## src/rtl/keypad_scan_pkg.sv

```systemverilog
// Shared count_game definitions for the keypad scanner: FSM and frame-result encodings,
// plus the matrix geometry defaults shared with the dot-matrix row driver.
package keypad_scan_pkg;

    localparam int ROWS_DEF = 4;
    localparam int COLS_DEF = 4;
    localparam int SLOT_DEF = 4;

    localparam logic [1:0] ST_IDLE    = 2'd0;
    localparam logic [1:0] ST_CAND    = 2'd1;
    localparam logic [1:0] ST_PRESSED = 2'd2;
    localparam logic [1:0] ST_REL     = 2'd3;

    localparam logic [1:0] RES_NONE  = 2'd0;
    localparam logic [1:0] RES_ONE   = 2'd1;
    localparam logic [1:0] RES_MULTI = 2'd2;

    // hits is a count of closed keys saturated at 2
    function automatic logic [1:0] frame_result(input logic [1:0] hits);
        if (hits == 2'd0)
            return RES_NONE;
        else if (hits == 2'd1)
            return RES_ONE;
        else
            return RES_MULTI;
    endfunction

endpackage

```

## src/rtl/keypad_col_sync.sv

```systemverilog
// Two-flop synchronizer for the raw column lines; resets to all 1 (no key closed).
module keypad_col_sync #(
    parameter int W = 4
) (
    input  logic         clk,
    input  logic         rst,
    input  logic [W-1:0] d,
    output logic [W-1:0] q
);

    logic [W-1:0] meta;

    always_ff @(posedge clk) begin
        if (!rst) begin
            meta <= '1;
            q    <= '1;
        end else begin
            meta <= d;
            q    <= meta;
        end
    end

endmodule

```

## src/rtl/keypad_scan.sv

```systemverilog
// Row-scanning key matrix reader with frame-level debounce and a one-cycle press strobe.
// Optional auto-repeat while a key is held is enabled with `define KEYPAD_REPEAT_EN.
module keypad_scan
    import keypad_scan_pkg::*;
#(
    parameter int ROWS         = ROWS_DEF,
    parameter int COLS         = COLS_DEF,
    parameter int SLOT         = SLOT_DEF,
    parameter int DEB_SCANS    = 2,
    parameter int REPEAT_DELAY = 32,
    parameter int REPEAT_RATE  = 8,
    localparam int CW          = $clog2(ROWS * COLS)
) (
    input  logic            clk,
    input  logic            rst,
    input  logic [COLS-1:0] col,
    output logic [ROWS-1:0] row,
    output logic [CW-1:0]   key_code,
    output logic            key_valid,
    output logic            key_held,
    output logic [1:0]      dbg_state
);

    localparam int RW = (ROWS > 1) ? $clog2(ROWS) : 1;
    localparam int SW = $clog2(SLOT);
    localparam int DW = $clog2(DEB_SCANS + 1);

    if (SLOT < 3 || DEB_SCANS < 1 || REPEAT_DELAY < 1 || REPEAT_RATE < 1) begin : g_bad_cfg
        $error("keypad_scan: invalid parameter set");
    end

    logic            run;
    logic [SW-1:0]   slot_cnt;
    logic [RW-1:0]   row_idx;
    logic [COLS-1:0] col_s;
    logic            sample;
    logic            frame_end;

    logic [1:0]      acc_hits;
    logic [CW-1:0]   acc_code;
    logic [1:0]      row_hits;
    logic [CW-1:0]   row_code;
    logic [2:0]      hit_sum;
    logic [1:0]      fr_hits;
    logic [1:0]      fr_res;

    logic [1:0]      state;
    logic [1:0]      st_n;
    logic [CW-1:0]   cand;
    logic [CW-1:0]   cand_n;
    logic [DW-1:0]   deb_cnt;
    logic [DW-1:0]   deb_n;
    logic            accept;
    logic            drop;
    logic            rep_fire;

    keypad_col_sync #(.W(COLS)) u_sync (
        .clk (clk),
        .rst (rst),
        .d   (col),
        .q   (col_s)
    );

    // run stays low for the reset cycle so the first cycle after reset drives row 0
    always_ff @(posedge clk) begin
        if (!rst) begin
            run      <= 1'b0;
            slot_cnt <= '0;
            row_idx  <= '0;
        end else if (!run) begin
            run <= 1'b1;
        end else if (slot_cnt == SW'(SLOT - 1)) begin
            slot_cnt <= '0;
            row_idx  <= (row_idx == RW'(ROWS - 1)) ? '0 : row_idx + RW'(1);
        end else begin
            slot_cnt <= slot_cnt + SW'(1);
        end
    end

    always_comb begin
        row = '1;
        if (run)
            row[row_idx] = 1'b0;
    end

    assign sample    = run && (slot_cnt == SW'(SLOT - 1));
    assign frame_end = sample && (row_idx == RW'(ROWS - 1));

    // Merge this slot's sample with the frame so far; the last active bit wins the code.
    always_comb begin
        row_hits = 2'd0;
        row_code = acc_code;
        for (int c = 0; c < COLS; c++) begin
            if (!col_s[c]) begin
                if (row_hits != 2'd2)
                    row_hits = row_hits + 2'd1;
                row_code = CW'(int'(row_idx) * COLS + c);
            end
        end
        hit_sum = {1'b0, acc_hits} + {1'b0, row_hits};
        fr_hits = (hit_sum >= 3'd2) ? 2'd2 : hit_sum[1:0];
        fr_res  = frame_result(fr_hits);
    end

    always_ff @(posedge clk) begin
        if (!rst) begin
            acc_hits <= 2'd0;
            acc_code <= '0;
        end else if (frame_end) begin
            acc_hits <= 2'd0;
        end else if (sample) begin
            acc_hits <= fr_hits;
            acc_code <= row_code;
        end
    end

    always_comb begin
        st_n   = state;
        cand_n = cand;
        deb_n  = deb_cnt;
        accept = 1'b0;
        drop   = 1'b0;
        if (frame_end) begin
            case (state)
                ST_IDLE: begin
                    if (fr_res == RES_ONE) begin
                        cand_n = row_code;
                        deb_n  = DW'(1);
                        if (DEB_SCANS == 1) begin
                            accept = 1'b1;
                            st_n   = ST_PRESSED;
                        end else begin
                            st_n = ST_CAND;
                        end
                    end
                end
                ST_CAND: begin
                    if (fr_res == RES_ONE && row_code == cand) begin
                        deb_n = deb_cnt + DW'(1);
                        if (int'(deb_cnt) + 1 >= DEB_SCANS) begin
                            accept = 1'b1;
                            st_n   = ST_PRESSED;
                        end
                    end else begin
                        st_n = ST_IDLE;
                    end
                end
                ST_PRESSED: begin
                    if (fr_res == RES_NONE) begin
                        deb_n = DW'(1);
                        if (DEB_SCANS == 1) begin
                            drop = 1'b1;
                            st_n = ST_IDLE;
                        end else begin
                            st_n = ST_REL;
                        end
                    end
                end
                default: begin
                    if (fr_res == RES_NONE) begin
                        deb_n = deb_cnt + DW'(1);
                        if (int'(deb_cnt) + 1 >= DEB_SCANS) begin
                            drop = 1'b1;
                            st_n = ST_IDLE;
                        end
                    end else begin
                        st_n = ST_PRESSED;
                    end
                end
            endcase
        end
    end

    always_ff @(posedge clk) begin
        if (!rst) begin
            state     <= ST_IDLE;
            cand      <= '0;
            deb_cnt   <= '0;
            key_code  <= '0;
            key_valid <= 1'b0;
            key_held  <= 1'b0;
        end else begin
            state     <= st_n;
            cand      <= cand_n;
            deb_cnt   <= deb_n;
            key_valid <= accept | rep_fire;
            if (accept) begin
                key_code <= row_code;
                key_held <= 1'b1;
            end else if (drop) begin
                key_held <= 1'b0;
            end
        end
    end

`ifdef KEYPAD_REPEAT_EN
    localparam int RMAX = (REPEAT_DELAY > REPEAT_RATE) ? REPEAT_DELAY : REPEAT_RATE;
    localparam int RPW  = $clog2(RMAX + 1);

    logic [RPW-1:0] rep_cnt;
    logic           rep_armed;
    logic           rep_step;

    // Only frames that start and stay in PRESSED advance the count; REL pauses it.
    assign rep_step = frame_end && (state == ST_PRESSED) && (st_n == ST_PRESSED);

    always_comb begin
        rep_fire = 1'b0;
        if (rep_step) begin
            if (!rep_armed)
                rep_fire = (int'(rep_cnt) + 1 == REPEAT_DELAY);
            else
                rep_fire = (int'(rep_cnt) + 1 == REPEAT_RATE);
        end
    end

    always_ff @(posedge clk) begin
        if (!rst) begin
            rep_cnt   <= '0;
            rep_armed <= 1'b0;
        end else if (accept || st_n == ST_IDLE) begin
            rep_cnt   <= '0;
            rep_armed <= 1'b0;
        end else if (rep_step) begin
            if (rep_fire) begin
                rep_cnt   <= '0;
                rep_armed <= 1'b1;
            end else begin
                rep_cnt <= rep_cnt + RPW'(1);
            end
        end
    end
`else
    assign rep_fire = 1'b0;
`endif

    assign dbg_state = state;

endmodule

```

## config.mk

```make
export PLATFORM = asap7
export DESIGN_NAME = keypad_scan
export DESIGN_NICKNAME = d
export VERILOG_FILES = /design/src/rtl/keypad_scan_pkg.sv /design/src/rtl/keypad_col_sync.sv /design/src/rtl/keypad_scan.sv
export SDC_FILE = /design/constraint.sdc
export NUM_CORES = 1
export LEC_CHECK = 0
export ABC_AREA = 1
export BUFFER_PORTS_ARGS = -buffer_cell BUFx4_ASAP7_75t_R
export CAP_MARGIN = 5
export CORE_UTILIZATION = 36
export CORNER = WC
export DETAILED_ROUTE_END_ITERATION = 8
export SLEW_MARGIN = 20
export SYNTH_ARGS = -nofsm -noshare
export SYNTH_HDL_FRONTEND = slang
export SYNTH_SLANG_ARGS = --single-unit
```

## constraint.sdc

```tcl
# times in ps, capacitances in fF
create_clock -name clk -period 520 [get_ports clk]
set_input_delay 52 -clock clk [delete_from_list [all_inputs] [get_ports clk]]
set_output_delay 52 -clock clk [all_outputs]
set_load 0.5 [all_outputs]
```

[After elaboration in Yosys (flattened, before gate mapping)]
Index checks and enable logic that the tools add are counted.
Operators by class
  $add $sub $neg: 11
  order comparisons: 4
  equal/unequal tests: 15
  multiplexer cells: 40
  bitwise logic cells: 3
  reduce and logical (&&, ||, !) cells: 16
Operator list (number)
  2-to-1 mux 2 bit: 20
  2-to-1 mux 4 bit: 5
  adder 2 x 1 -> 2 bit (second input constant): 6
  2-to-1 mux 1 bit: 12
  inequality test 2 bit (second input constant): 6
  one-hot mux 2 bit (3 select lines): 2
  AND reduction 5 bit: 2
  adder 4 x 2 -> 4 bit (second input constant): 2
  equality test 2 x 1 -> 1 bit (second input constant): 3
  equality test 2 bit (second input constant): 3
  >= comparator 3 x 2 -> 1 bit (second input constant): 2
  zero test 2 bit: 3
  inequality test 5 x 1 -> 1 bit (second input constant): 1
  adder 4 x 1 -> 4 bit (second input constant): 1
  equality test 4 bit: 1
  logical AND 1 bit: 4
  NOT 4 bit: 1
  AND reduction 2 bit: 2
  adder 2 x 1 -> 3 bit (second input constant): 1
  adder 2 x 2 -> 3 bit: 1
  < comparator 2 x 3 -> 1 bit (second input constant): 1
  inequality test 3 bit (second input constant): 1
  AND reduction 3 bit: 1
  nonzero test 3 bit: 1
  6 further kinds: 7
Word-level totals
  register bits: 33
  bits of input ports: 6
  output and inout bits: 12
  logic and storage cells: 102

[Logic depth before layout (Yosys ltp)]
Gate-level depths: netlist of the first run.
  depth after elaboration: 22
  depth in mapped cells: 11
  gate-level depth less buffers: 11

[Hierarchy]
From an unflattened synthesis of the first run, not the netlist that was laid out.
Second synthesis, totals
  cell total of the unflattened synthesis: 235
  area total of the unflattened synthesis: 29.685 sq um
Modules (own cells, without submodules)
  keypad_scan: instances 1, cells each 210, area an instance 25.573 sq um
  keypad_col_sync: instances 1, cells each 25, area an instance 4.112 sq um

[Worst setup path after synthesis of the first run]
OpenSTA, ideal clock, no wires.
  path kind: register to register
  start point: register u_sync.q[0]
  end point: register cand[1]
  setup time: 27.6 ps
  arrival: 438.8 ps
  data required time: 492.4 ps
  slack: 53.7 ps
  cell stages (with the launch flop): 11
  clock period less this slack: 466.3 ps
  cells stage by stage: DFFHQNx1 > NOR2x2 > NAND2x2 > INVx2 > NAND2x2 > NAND3x2 > OR4x1 > BUFx3 > NAND2x1 > OA211x2 > BUFx2
On the way
  word-level cells in the longest chain between the ends: 18
  elaborated cells on any way between the ends: 26
RTL lines
  start, declared: line keypad_col_sync.sv:8  | output logic [W-1:0] q
  start signal, assigned: line keypad_col_sync.sv:19  | q <= meta;
  2-to-1 mux 1 bit: line keypad_scan.sv:94  | if (!col_s[c]) begin
  adder 2 x 1 -> 2 bit or inequality test 2 bit (tied branches): line keypad_scan.sv:96, keypad_scan.sv:95
  2-to-1 mux 2 bit: line keypad_scan.sv:95  | if (row_hits != 2'd2)
  2-to-1 mux 2 bit: line keypad_scan.sv:94
  adder 2 x 1 -> 2 bit or inequality test 2 bit (tied branches): line keypad_scan.sv:96, keypad_scan.sv:95
  2-to-1 mux 2 bit: line keypad_scan.sv:95
  2-to-1 mux 2 bit: line keypad_scan.sv:94
  adder 2 x 1 -> 2 bit or inequality test 2 bit (tied branches): line keypad_scan.sv:96, keypad_scan.sv:95
  (+2 left out)
  adder 2 x 2 -> 3 bit: line keypad_scan.sv:100  | hit_sum = {1'b0, acc_hits} + {1'b0, row_hits};
  >= comparator 3 x 2 -> 1 bit: line keypad_scan.sv:101  | fr_hits = (hit_sum >= 3'd2) ? 2'd2 : hit_sum[1:0];
  2-to-1 mux 2 bit: line keypad_scan.sv:101
  equality test 2 x 1 -> 1 bit: line keypad_scan_pkg.sv:22  | else if (hits == 2'd1)
  2-to-1 mux 2 bit: line keypad_scan_pkg.sv:22
  2-to-1 mux 2 bit: line keypad_scan_pkg.sv:20  | if (hits == 2'd0)
  equality test 2 x 1 -> 1 bit: line keypad_scan.sv:126  | if (fr_res == RES_ONE) begin
  AND reduction 3 bit (no source line)
  end signal, assigned: line keypad_scan.sv:184  | cand <= cand_n;
  end, declared: line keypad_scan.sv:49  | logic [CW-1:0] cand;
Several ways; a longest one is shown, not always the timed one.
A chain may end at the register's enable or synchronous reset.

[Final worst setup path of the first run]
  start point: register u_sync.q[0]
  end point: register key_code[3]
On the way
  word-level cells in the longest chain between the ends: 21
  elaborated cells on any way between the ends: 30
RTL lines
  2-to-1 mux 1 bit: line keypad_scan.sv:94
  adder 2 x 1 -> 2 bit or inequality test 2 bit (tied branches): line keypad_scan.sv:96, keypad_scan.sv:95
  2-to-1 mux 2 bit: line keypad_scan.sv:95
  2-to-1 mux 2 bit: line keypad_scan.sv:94
  adder 2 x 1 -> 2 bit or inequality test 2 bit (tied branches): line keypad_scan.sv:96, keypad_scan.sv:95
  2-to-1 mux 2 bit: line keypad_scan.sv:95
  2-to-1 mux 2 bit: line keypad_scan.sv:94
  adder 2 x 1 -> 2 bit or inequality test 2 bit (tied branches): line keypad_scan.sv:96, keypad_scan.sv:95
  (+5 left out)
  equality test 2 x 1 -> 1 bit: line keypad_scan_pkg.sv:22
  2-to-1 mux 2 bit: line keypad_scan_pkg.sv:22
  2-to-1 mux 2 bit: line keypad_scan_pkg.sv:20
  equality test 2 x 1 -> 1 bit: line keypad_scan.sv:138  | if (fr_res == RES_ONE && row_code == cand) begin
  logical AND 1 bit: line keypad_scan.sv:138
  2-to-1 mux 1 bit: line keypad_scan.sv:138
  2-to-1 mux 1 bit: line keypad_scan.sv:124  | case (state)
  2-to-1 mux 1 bit: line keypad_scan.sv:123  | if (frame_end) begin
  end signal, assigned: line keypad_scan.sv:188  | key_code <= row_code;
  end, declared: line keypad_scan.sv:18  | output logic [CW-1:0] key_code,
Several ways; a longest one is shown, not always the timed one.

==> results.json, run 1 <==
{
  "reg2reg_from": "u_sync.q[0]",
  "worstSetupStartpoint": "u_sync.q[0]",
  "track_usage_pct": 4.144,
  "overflow": 0,
  "fin_hold_ws_ps": 18.56,
  "cts_resized": 0,
  "internal_power_w": 0.00007775,
  "worstPathRequired_ps": 575,
  "hpwl_um": 261.1,
  "r2r_end": "key_code[3]",
  "areaGrowthSynthToFinish_pct": 12.56,
  "num_vias": 1470,
  "synth_nets": 198,
  "cp-start-kind": "register",
  "synth_cells": 192,
  "final_antenna_net_count": 0,
  "hold-path-cell-count": 2,
  "grt_max_degree": 17,
  "setup_tns_ps": 0,
  "drtPass1Iterations": 2,
  "routabilityCongestion": 0.5061,
  "multi_input_area_um2": 13.18,
  "cts_max_path_buffers": 2,
  "worstPathMaxFanout": 10,
  "reg2reg_slack_ps": 34,
  "p_leak_nw": 359.8,
  "maxSlewViolCount": 0,
  "start_util_pct": 37.23,
  "status": "complete, no violations",
  "rsz0062_at_grt": "no",
  "endpoint_kind": "register",
  "synth_area_leaders": "DFFHQNx1, NAND2x1, AOI21x1",
  "wire_per_inst_um": 1.273,
  "ys_types": 25,
  "top_layer": "M5",
  "cts_max_level": 2,
  "place.port_buffers": 17,
  "critPathSlowestCell": "DFFHQNx1",
  "r2r_cells": 10,
  "fin_crit_sh_pct": 93.41,
  "netlist_area_um2": 25.08,
  "pwr-share-clk_pct": 30.0,
  "cts_sinks": 33,
  "synth_top_area_share_pct": 38.37,
  "die-area_um2": 107.0,
  "p_seq_share_pct": 57.7,
  "hold_viol_final": 0,
  "ys_warn_count": 1,
  "cts_tree": "built",
  "synth-seq-cells": 33,
  "placed_area_um2": 27.53,
  "clkTransAtPathRegs_ps": 46,
  "critical-path-max-stage-delay_ps": 111,
  "worstHoldStart": "col[2]",
  "min_period_ps": 485.7,
  "holdPathEnd": "u_sync.meta[2]",
  "via_per_inst": 5.568,
  "drive_gt1_share_pct": 34.31,
  "cap_viol_max_count": 0,
  "synth_top_area_cell": "DFFHQNx1",
  "hold_path_class": "input pin to register",
  "die_y_um": 10.35,
  "rows": 30,
  "core_area_um2": 67.36,
  "p_sw_share_pct": 26.22,
  "finalNetCount": 209,
  "drcViolationCount": 0,
  "ys_seq_area_share_pct": 38.37,
  "n_fill_cell": 320,
  "tightest_slew_ps": 137.3,
  "wl_m2_um": 156,
  "syn_area_per_cell_um2": 0.1306,
  "wl_m4_um": 21,
  "peakVddDrop_v": 0.0009187,
  "fmax_mhz": 2059,
  "critical_path.cell_chain": "NOR2x2 -> NAND2x2 -> NAND2x1 -> NAND2x1 -> XOR2x2 -> NOR2x2 -> NAND2x2 -> NOR2x2 -> NAND2x2 -> OA21x2",
  "crit_type": "register to register",
  "grt_pass1_vias": 1325,
  "drt_iter0_drc": 27,
  "die_w_um": 10.35,
  "power_density_nw_per_um2": 3751,
  "netSwitchingPower_w": 0.00002776,
  "skew_ps": 6.987,
  "cts_buffers": 5,
  "cts_root_buffer": "BUFx2",
  "regArea_um2": 9.623,
  "grt_pass1_wl_um": 572,
  "setup_viol": 0,
  "wl_m3_um": 150,
  "io_pins": 18,
  "slew_headroom_pct": 57.08,
  "combPwrFrac_pct": 12.3,
  "design_area_um2": 28.23,
  "diodes": 0,
  "fin_util_pct": 41.90,
  "cp.arrival_ps": 540,
  "routed_wl_um": 336,
  "worstSkewPairLatency_ps": 75
}
==> power by group through the flow <==
stage / logic [W] / registers [W] / clock network [W]
after floorplan: 0.0000110 / 0.0000637 / 0
after global placement: 0.0000129 / 0.0000636 / 0
after detailed placement: 0.0000130 / 0.0000636 / 0
after CTS: 0.0000131 / 0.0000611 / 0.0000326
after global routing: 0.0000136 / 0.0000612 / 0.0000341
final: 0.0000130 / 0.0000611 / 0.0000318
==> worst max-delay path: cells and delay by family (launching register included) <==
| kind | cells | cell delay (ps) |
|---|---|---|
| flops | 1 | 111 |
| xor+xnor | 1 | 55 |
| compound gates | 1 | 46 |
| simple gates | 8 | 252 |
==> layout by cell type, fill, tap and decap left out, drive strengths merged, types with 3 or more instances in the layout <==
master / Yosys / layout
DFFHQN: 33 / 33
INV: 26 / 27
AOI21: 15 / 15
OAI21: 11 / 11
OA211: 10 / 10
NAND2: 32 / 32
OR2: 4 / 4
AO21: 3 / 3
NOR2: 13 / 13
NAND3: 5 / 5
AND2: 5 / 5
OR3: 5 / 5
BUF: 15 / 26
XOR2: 3 / 3
OA21: 5 / 5
==> worst max-delay path by stage <==
stage / to / slack, ps / depth (start not counted)
2_1_floorplan: cand[1] / 54 / 10
3_3_place_gp: key_code[0] / 42 / 10
3_5_place_dp: key_code[0] / 36 / 10
4_1_cts: key_code[3] / 29 / 10
5_1_grt: key_code[3] / 14 / 10
6_report: key_code[3] / 34 / 10
==> layout make-up <==
cell class,count,area share (%)
clock buffers,7,1.963
clock inverters,1,0.2583
inverters,26,4.132
multi-input cells,118,46.69
flip-flops and latches,33,34.09
well taps,60,6.198
repair buffers,19,6.663
==> cells by family after synthesis <==
logic type / synth area share [%]
xor gates and xnor gates: 3.198
and+or+nand+nor: 29.53
buffers and inverters: 9.070
DFF: 38.37
AOI/OAI and AO/OA: 19.83
==> cell usage after synthesis (all sizes together) <==
cell	count
BUF	15
XOR2	3
INV	26
NOR2	13
AOI21	15
AO21	3
OR2	4
OAI21	11
OR3	5
AND2	5
DFFHQN	33
OR4	2
OA21	5
NAND2	32
AND3	2
OA211	10
NAND3	5
XNOR2	2
NOR3	1
==> stage by stage <==
| step | total power, W | cells | setup slack [ps] |
|---|---|---|---|
| floorplan | 0.00007469 | 192 | 53.66 |
| global placement | 0.00007650 | 255 | 41.55 |
| detailed placement | 0.00007660 | 255 | 36.31 |
| CTS | 0.0001068 | 264 | 29.27 |
| global route | 0.0001089 | 264 | 13.56 |
| finish | 0.0001059 | 264 | 34.27 |
==> routing by layer <==
metal	vias up	global-route usage, %
M1	625	-
M2	793	9.609
M3	41	7.229
M4	11	2.120
M5	0	1.470
M6	0	0
M7	-	0
==> flip-flops by register name, indices dropped and copies added, names as in the netlist <==
signal	cells
deb_cnt	2
u_sync.meta	4
acc_code	4
slot_cnt	2
key_code	4
u_sync.q	4
key_valid	1
acc_hits	2
dbg_state	2
row_idx	2
key_held	1
run	1
cand	4
==> what timing repair did <==
action | CTS | global route
hold buffers | 1 | 0
setup buffers | 0 | 0
hold endpoints to repair | 1 | 0
Power figures use the tool's default switching activity.
==> run 2: changes to the inputs <==
--- a/config.mk
+++ b/config.mk
@@ -11,6 +11,7 @@
 export CORE_UTILIZATION = 36
 export CORNER = WC
 export DETAILED_ROUTE_END_ITERATION = 8
+export PLACE_DENSITY_LB_ADDON = 0.05
 export SLEW_MARGIN = 20
 export SYNTH_ARGS = -nofsm -noshare
 export SYNTH_HDL_FRONTEND = slang
==> results.json, run 2 (same netlist as run 1, synthesis figures left out) <==
{
  "cap_viol_max_count": 0,
  "drt_iter0_drc": 20,
  "die_y_um": 10.35,
  "cp-start-kind": "register",
  "place.port_buffers": 17,
  "slew_headroom_pct": 57.22,
  "drive_gt1_share_pct": 34.95,
  "die_w_um": 10.35,
  "areaGrowthSynthToFinish_pct": 15.46,
  "holdPathEnd": "u_sync.meta[2]",
  "maxSlewViolCount": 0,
  "rows": 30,
  "hold_viol_final": 0,
  "cts_root_buffer": "BUFx2",
  "placed_area_um2": 27.53,
  "fmax_mhz": 2014,
  "final_common_cell": "DFFHQNx1",
  "grt_pass1_wl_um": 670,
  "hpwl_um": 301.7,
  "cts_sinks": 33,
  "reg2reg_slack_ps": 23,
  "hold-path-cell-count": 2,
  "overflow": 0,
  "internal_power_w": 0.0001007,
  "fin_ws_ps": 23.43,
  "io_pins": 18,
  "worstPathMaxFanout": 10,
  "fin_crit_sh_pct": 95.50,
  "worstHoldStart": "col[2]",
  "final_antenna_net_count": 0,
  "tightest_slew_ps": 136.9,
  "combPwrFrac_pct": 10.2,
  "pwr-share-clk_pct": 43.0,
  "cts_resized": 0,
  "worstPathRequired_ps": 576,
  "netSwitchingPower_w": 0.00002956,
  "hold_path_class": "input pin to register",
  "cts_buffers": 5,
  "diodes": 0,
  "cts_max_level": 2,
  "via_per_inst": 5.662,
  "finalNetCount": 211,
  "setup_viol": 0,
  "layout_common_cells": "DFFHQNx1, NAND2x1, INVx1",
  "start_util_pct": 37.23,
  "min_period_ps": 496.6,
  "skew_ps": 8.072,
  "peakVddDrop_v": 0.001196,
  "track_usage_pct": 4.835,
  "status": "complete, no violations",
  "core_area_um2": 67.36,
  "routed_wl_um": 383,
  "drtPass1Iterations": 2,
  "wire_per_inst_um": 1.440,
  "reg2reg_from": "u_sync.q[1]",
  "p_leak_nw": 377.8,
  "grt_pass1_vias": 1539,
  "worstSetupStartpoint": "u_sync.q[1]",
  "grt_max_degree": 17,
  "p_seq_share_pct": 46.8,
  "r2r_cells": 10,
  "cts_tree": "built",
  "crit_type": "register to register",
  "post-place-ws_ps": 31.14,
  "num_vias": 1506,
  "setup_tns_ps": 0,
  "rsz0062_at_grt": "no",
  "p_sw_share_pct": 22.63,
  "drcViolationCount": 0,
  "cp.arrival_ps": 553,
  "cts_max_path_buffers": 2,
  "clkTransAtPathRegs_ps": 54,
  "routabilityCongestion": 0.4984,
  "r2r_end": "key_code[0]",
  "worstSkewPairLatency_ps": 78,
  "die-area_um2": 107.0,
  "power_density_nw_per_um2": 4510,
  "design_area_um2": 28.96,
  "n_fill_cell": 346,
  "endpoint_kind": "register"
}
==> run 2: cell types whose count changed in the layout (fill, tap and decap cells not counted), sizes merged <==
| cell | before | now |
|---|---|---|
| BUF | 26 | 29 |
| INV | 27 | 26 |
==> run 2: routing by layer <==
| layer | share of wire [%] | wire (µm) | vias to the layer above | global-route usage, % |
|---|---|---|---|---|
| M7 | 0 | 0 | - | 0 |
| M6 | 0 | 0 | 0 | 0 |
| M5 | 4.7 | 18 | 0 | 2.089 |
| M4 | 4.2 | 16 | 18 | 1.859 |
| M3 | 49 | 189 | 30 | 9.409 |
| M2 | 42 | 159 | 829 | 10.32 |
| M1 | - | - | 629 | - |
==> run 2: how the worst max path moves through the flow <==
stage,depth (start not counted),slack [ps],end
4_1_cts,10,19,key_code[0]
5_1_grt,10,2,key_code[0]
3_5_place_dp,10,31,key_code[0]
6_report,10,23,key_code[0]
3_3_place_gp,10,39,key_code[1]
2_1_floorplan,10,54,cand[1]
==> run 2: power by group through the flow <==
stage	combinational [W]	sequential (W)	clock (W)
after CTS	0.0000133	0.0000611	0.0000567
final	0.0000133	0.0000611	0.0000562
after floorplan	0.0000110	0.0000637	0
after global placement	0.0000130	0.0000636	0
after global routing	0.0000142	0.0000612	0.0000587
after detailed placement	0.0000132	0.0000636	0
==> run 2: final cells by class <==
cell class	count	area, µm²	share of cell area, %
multi-input cells	118	13.18	45.52
flip-flops and latches	33	9.623	33.23
repair buffers	21	2.027	6.999
well taps	60	1.750	6.042
clock buffers	8	1.210	4.179
inverters	26	1.166	4.028
==> run 2: metrics by stage <==
step                      cells  hold slack (ps)  util, %  total power (W)
after floorplan             192            35.98        -       0.00007469
after global placement      255            68.41    40.87       0.00007660
after detailed placement    255            68.31    40.87       0.00007680
after CTS                   264            10.51    42.77        0.0001311
after global routing        266            5.110    42.99        0.0001340
final                       266            12.94    42.99        0.0001306
==> run 2: critical path, stage by stage, from the launching register on <==
cell	delay, ps
DFFHQNx1	112
NOR2x2	50
NAND2x2	37
NAND2x1	32
NAND2x1	21
XOR2x2	56
NOR2x2	21
NAND2x2	30
NOR2x2	23
NAND2x2	43
OA21x2	46
==> run 2: what timing repair did <==
action	4_1_cts	5_1_grt
hold buffers	1	0
setup buffers	0	2
setup endpoints to repair	0	1
endpoints found under the hold margin	1	0
==> run 3: changes to the inputs <==
--- a/config.mk
+++ b/config.mk
@@ -6,6 +6,7 @@
 export NUM_CORES = 1
 export LEC_CHECK = 0
 export ABC_AREA = 1
+export ABC_CLOCK_PERIOD_IN_PS = 520
 export BUFFER_PORTS_ARGS = -buffer_cell BUFx4_ASAP7_75t_R
 export CAP_MARGIN = 5
 export CORE_UTILIZATION = 36
==> constraint.sdc (replaced) <==
# times in ps, capacitances in fF
create_clock -name clk -period 520 [get_ports clk]
set_input_delay 26 -clock clk [delete_from_list [all_inputs] [get_ports clk]]
set_output_delay 26 -clock clk [all_outputs]
set_load 0.5 [all_outputs]
==> results.json, run 3 (same netlist as run 1, synthesis figures left out) <==
{
  "clkTransAtPathRegs_ps": 55,
  "grt_max_degree": 17,
  "dp.cells": 255,
  "drive_gt1_share_pct": 36.49,
  "slew_headroom_pct": 57.16,
  "hold_viol_final": 0,
  "die-area_um2": 107.0,
  "io_pins": 18,
  "die_y_um": 10.35,
  "cp.arrival_ps": 554,
  "placed_area_um2": 27.53,
  "maxSlewViolCount": 0,
  "cts_resized": 0,
  "drt_iter0_drc": 18,
  "diodes": 0,
  "setup_viol": 0,
  "cp-start-kind": "register",
  "layout_common_cells": "DFFHQNx1, NAND2x1, INVx1",
  "worstPathRequired_ps": 576,
  "fmax_mhz": 2010,
  "post-place-ws_ps": 31.14,
  "num_vias": 1526,
  "routabilityCongestion": 0.4984,
  "start_util_pct": 37.23,
  "drtPass1Iterations": 2,
  "fin_util_pct": 43.53,
  "finalNetCount": 216,
  "worstPathMaxFanout": 10,
  "grt_pass1_wl_um": 672,
  "cts_max_path_buffers": 2,
  "fin_ws_ps": 22.41,
  "cap_viol_max_count": 0,
  "worstSkewPairLatency_ps": 78,
  "skew_ps": 8.525,
  "crit_type": "register to register",
  "final_antenna_net_count": 0,
  "place.port_buffers": 17,
  "cts_tree": "built",
  "routed_wl_um": 384,
  "areaGrowthSynthToFinish_pct": 16.92,
  "track_usage_pct": 4.848,
  "wire_per_inst_um": 1.417,
  "cts_max_level": 2,
  "hpwl_um": 301.7,
  "power_density_nw_per_um2": 4476,
  "setup_tns_ps": 0,
  "hold_path_class": "input pin to register",
  "rows": 30,
  "peakVddDrop_v": 0.001196,
  "cts_root_buffer": "BUFx2",
  "design_area_um2": 29.32,
  "overflow": 0,
  "fin_crit_sh_pct": 95.69,
  "cts_buffers": 5,
  "via_per_inst": 5.631,
  "status": "complete, no violations",
  "fin_cells": 271,
  "drcViolationCount": 0,
  "final_common_cell": "DFFHQNx1",
  "tightest_slew_ps": 137.1,
  "n_fill_cell": 350,
  "die_w_um": 10.35,
  "grt_pass1_vias": 1544,
  "min_period_ps": 497.6,
  "cts_sinks": 33,
  "rsz0062_at_grt": "no",
  "core_area_um2": 67.36,
  "endpoint_kind": "register",
  "p_leak_nw": 382.5
}
[run 3: final cells by class]
cell class | instances | area [µm²] | share of cell area [%]
timing repair buffer | 26 | 2.391 | 8.155
clock buffer | 8 | 1.210 | 4.127
tap | 60 | 1.750 | 5.967
sequential | 33 | 9.623 | 32.82
multi-input combinational | 118 | 13.18 | 44.95
inverter | 26 | 1.166 | 3.978
[run 3: final timing paths]
kind / start / endpoint / slack (ps) / depth (start not counted)
worst max-delay path: u_sync.q[1] / key_code[0] / 22 / 10
worst max register to register: u_sync.q[1] / key_code[0] / 22 / 10
worst min-delay path: col[2] / u_sync.meta[2] / 12 / 3
worst min register to register: u_sync.meta[3] / u_sync.q[3] / 67 / 1
[run 3: what timing repair did]
item / CTS / global route
hold endpoints to repair: 9 / 2
setup buffers: 0 / 2
hold buffers: 5 / 1
endpoints found under the setup margin: 0 / 1
[run 3: metal layers]
layer / vias up / wire [µm] / track usage (%)
M3: 31 / 192 / 9.524
M2: 838 / 158 / 10.28
M5: 0 / 17 / 2.012
M7: - / 0 / 0
M6: 0 / 0 / 0
M1: 639 / - / -
M4: 18 / 16 / 1.897
[run 3: power by group]
group / switching (W) / internal (W) / total [W]
registers: 0.00000105 / 0.0000599 / 0.0000611
clock network: 0.0000210 / 0.0000353 / 0.0000563
logic: 0.00000777 / 0.00000579 / 0.0000138
total: 0.0000298 / 0.000101 / 0.000131
[run 3: critical path, cell delays in order (launching register included)]
cell and delay [ps]:
DFFHQNx1 112, NOR2x2 50, NAND2x2 37, NAND2x1 32, NAND2x1 21, XOR2x2 56
NOR2x2 21, NAND2x2 30, NOR2x2 23, NAND2x2 43, OA21x2 46
[run 3: through the flow]
stage               total power [W]  hold slack (ps)
finish                    0.0001313            12.13
global route              0.0001345            5.347
CTS                       0.0001315           0.3234
detailed placement       0.00007680            65.34
global placement         0.00007660            64.72
floorplan                0.00007469            9.978
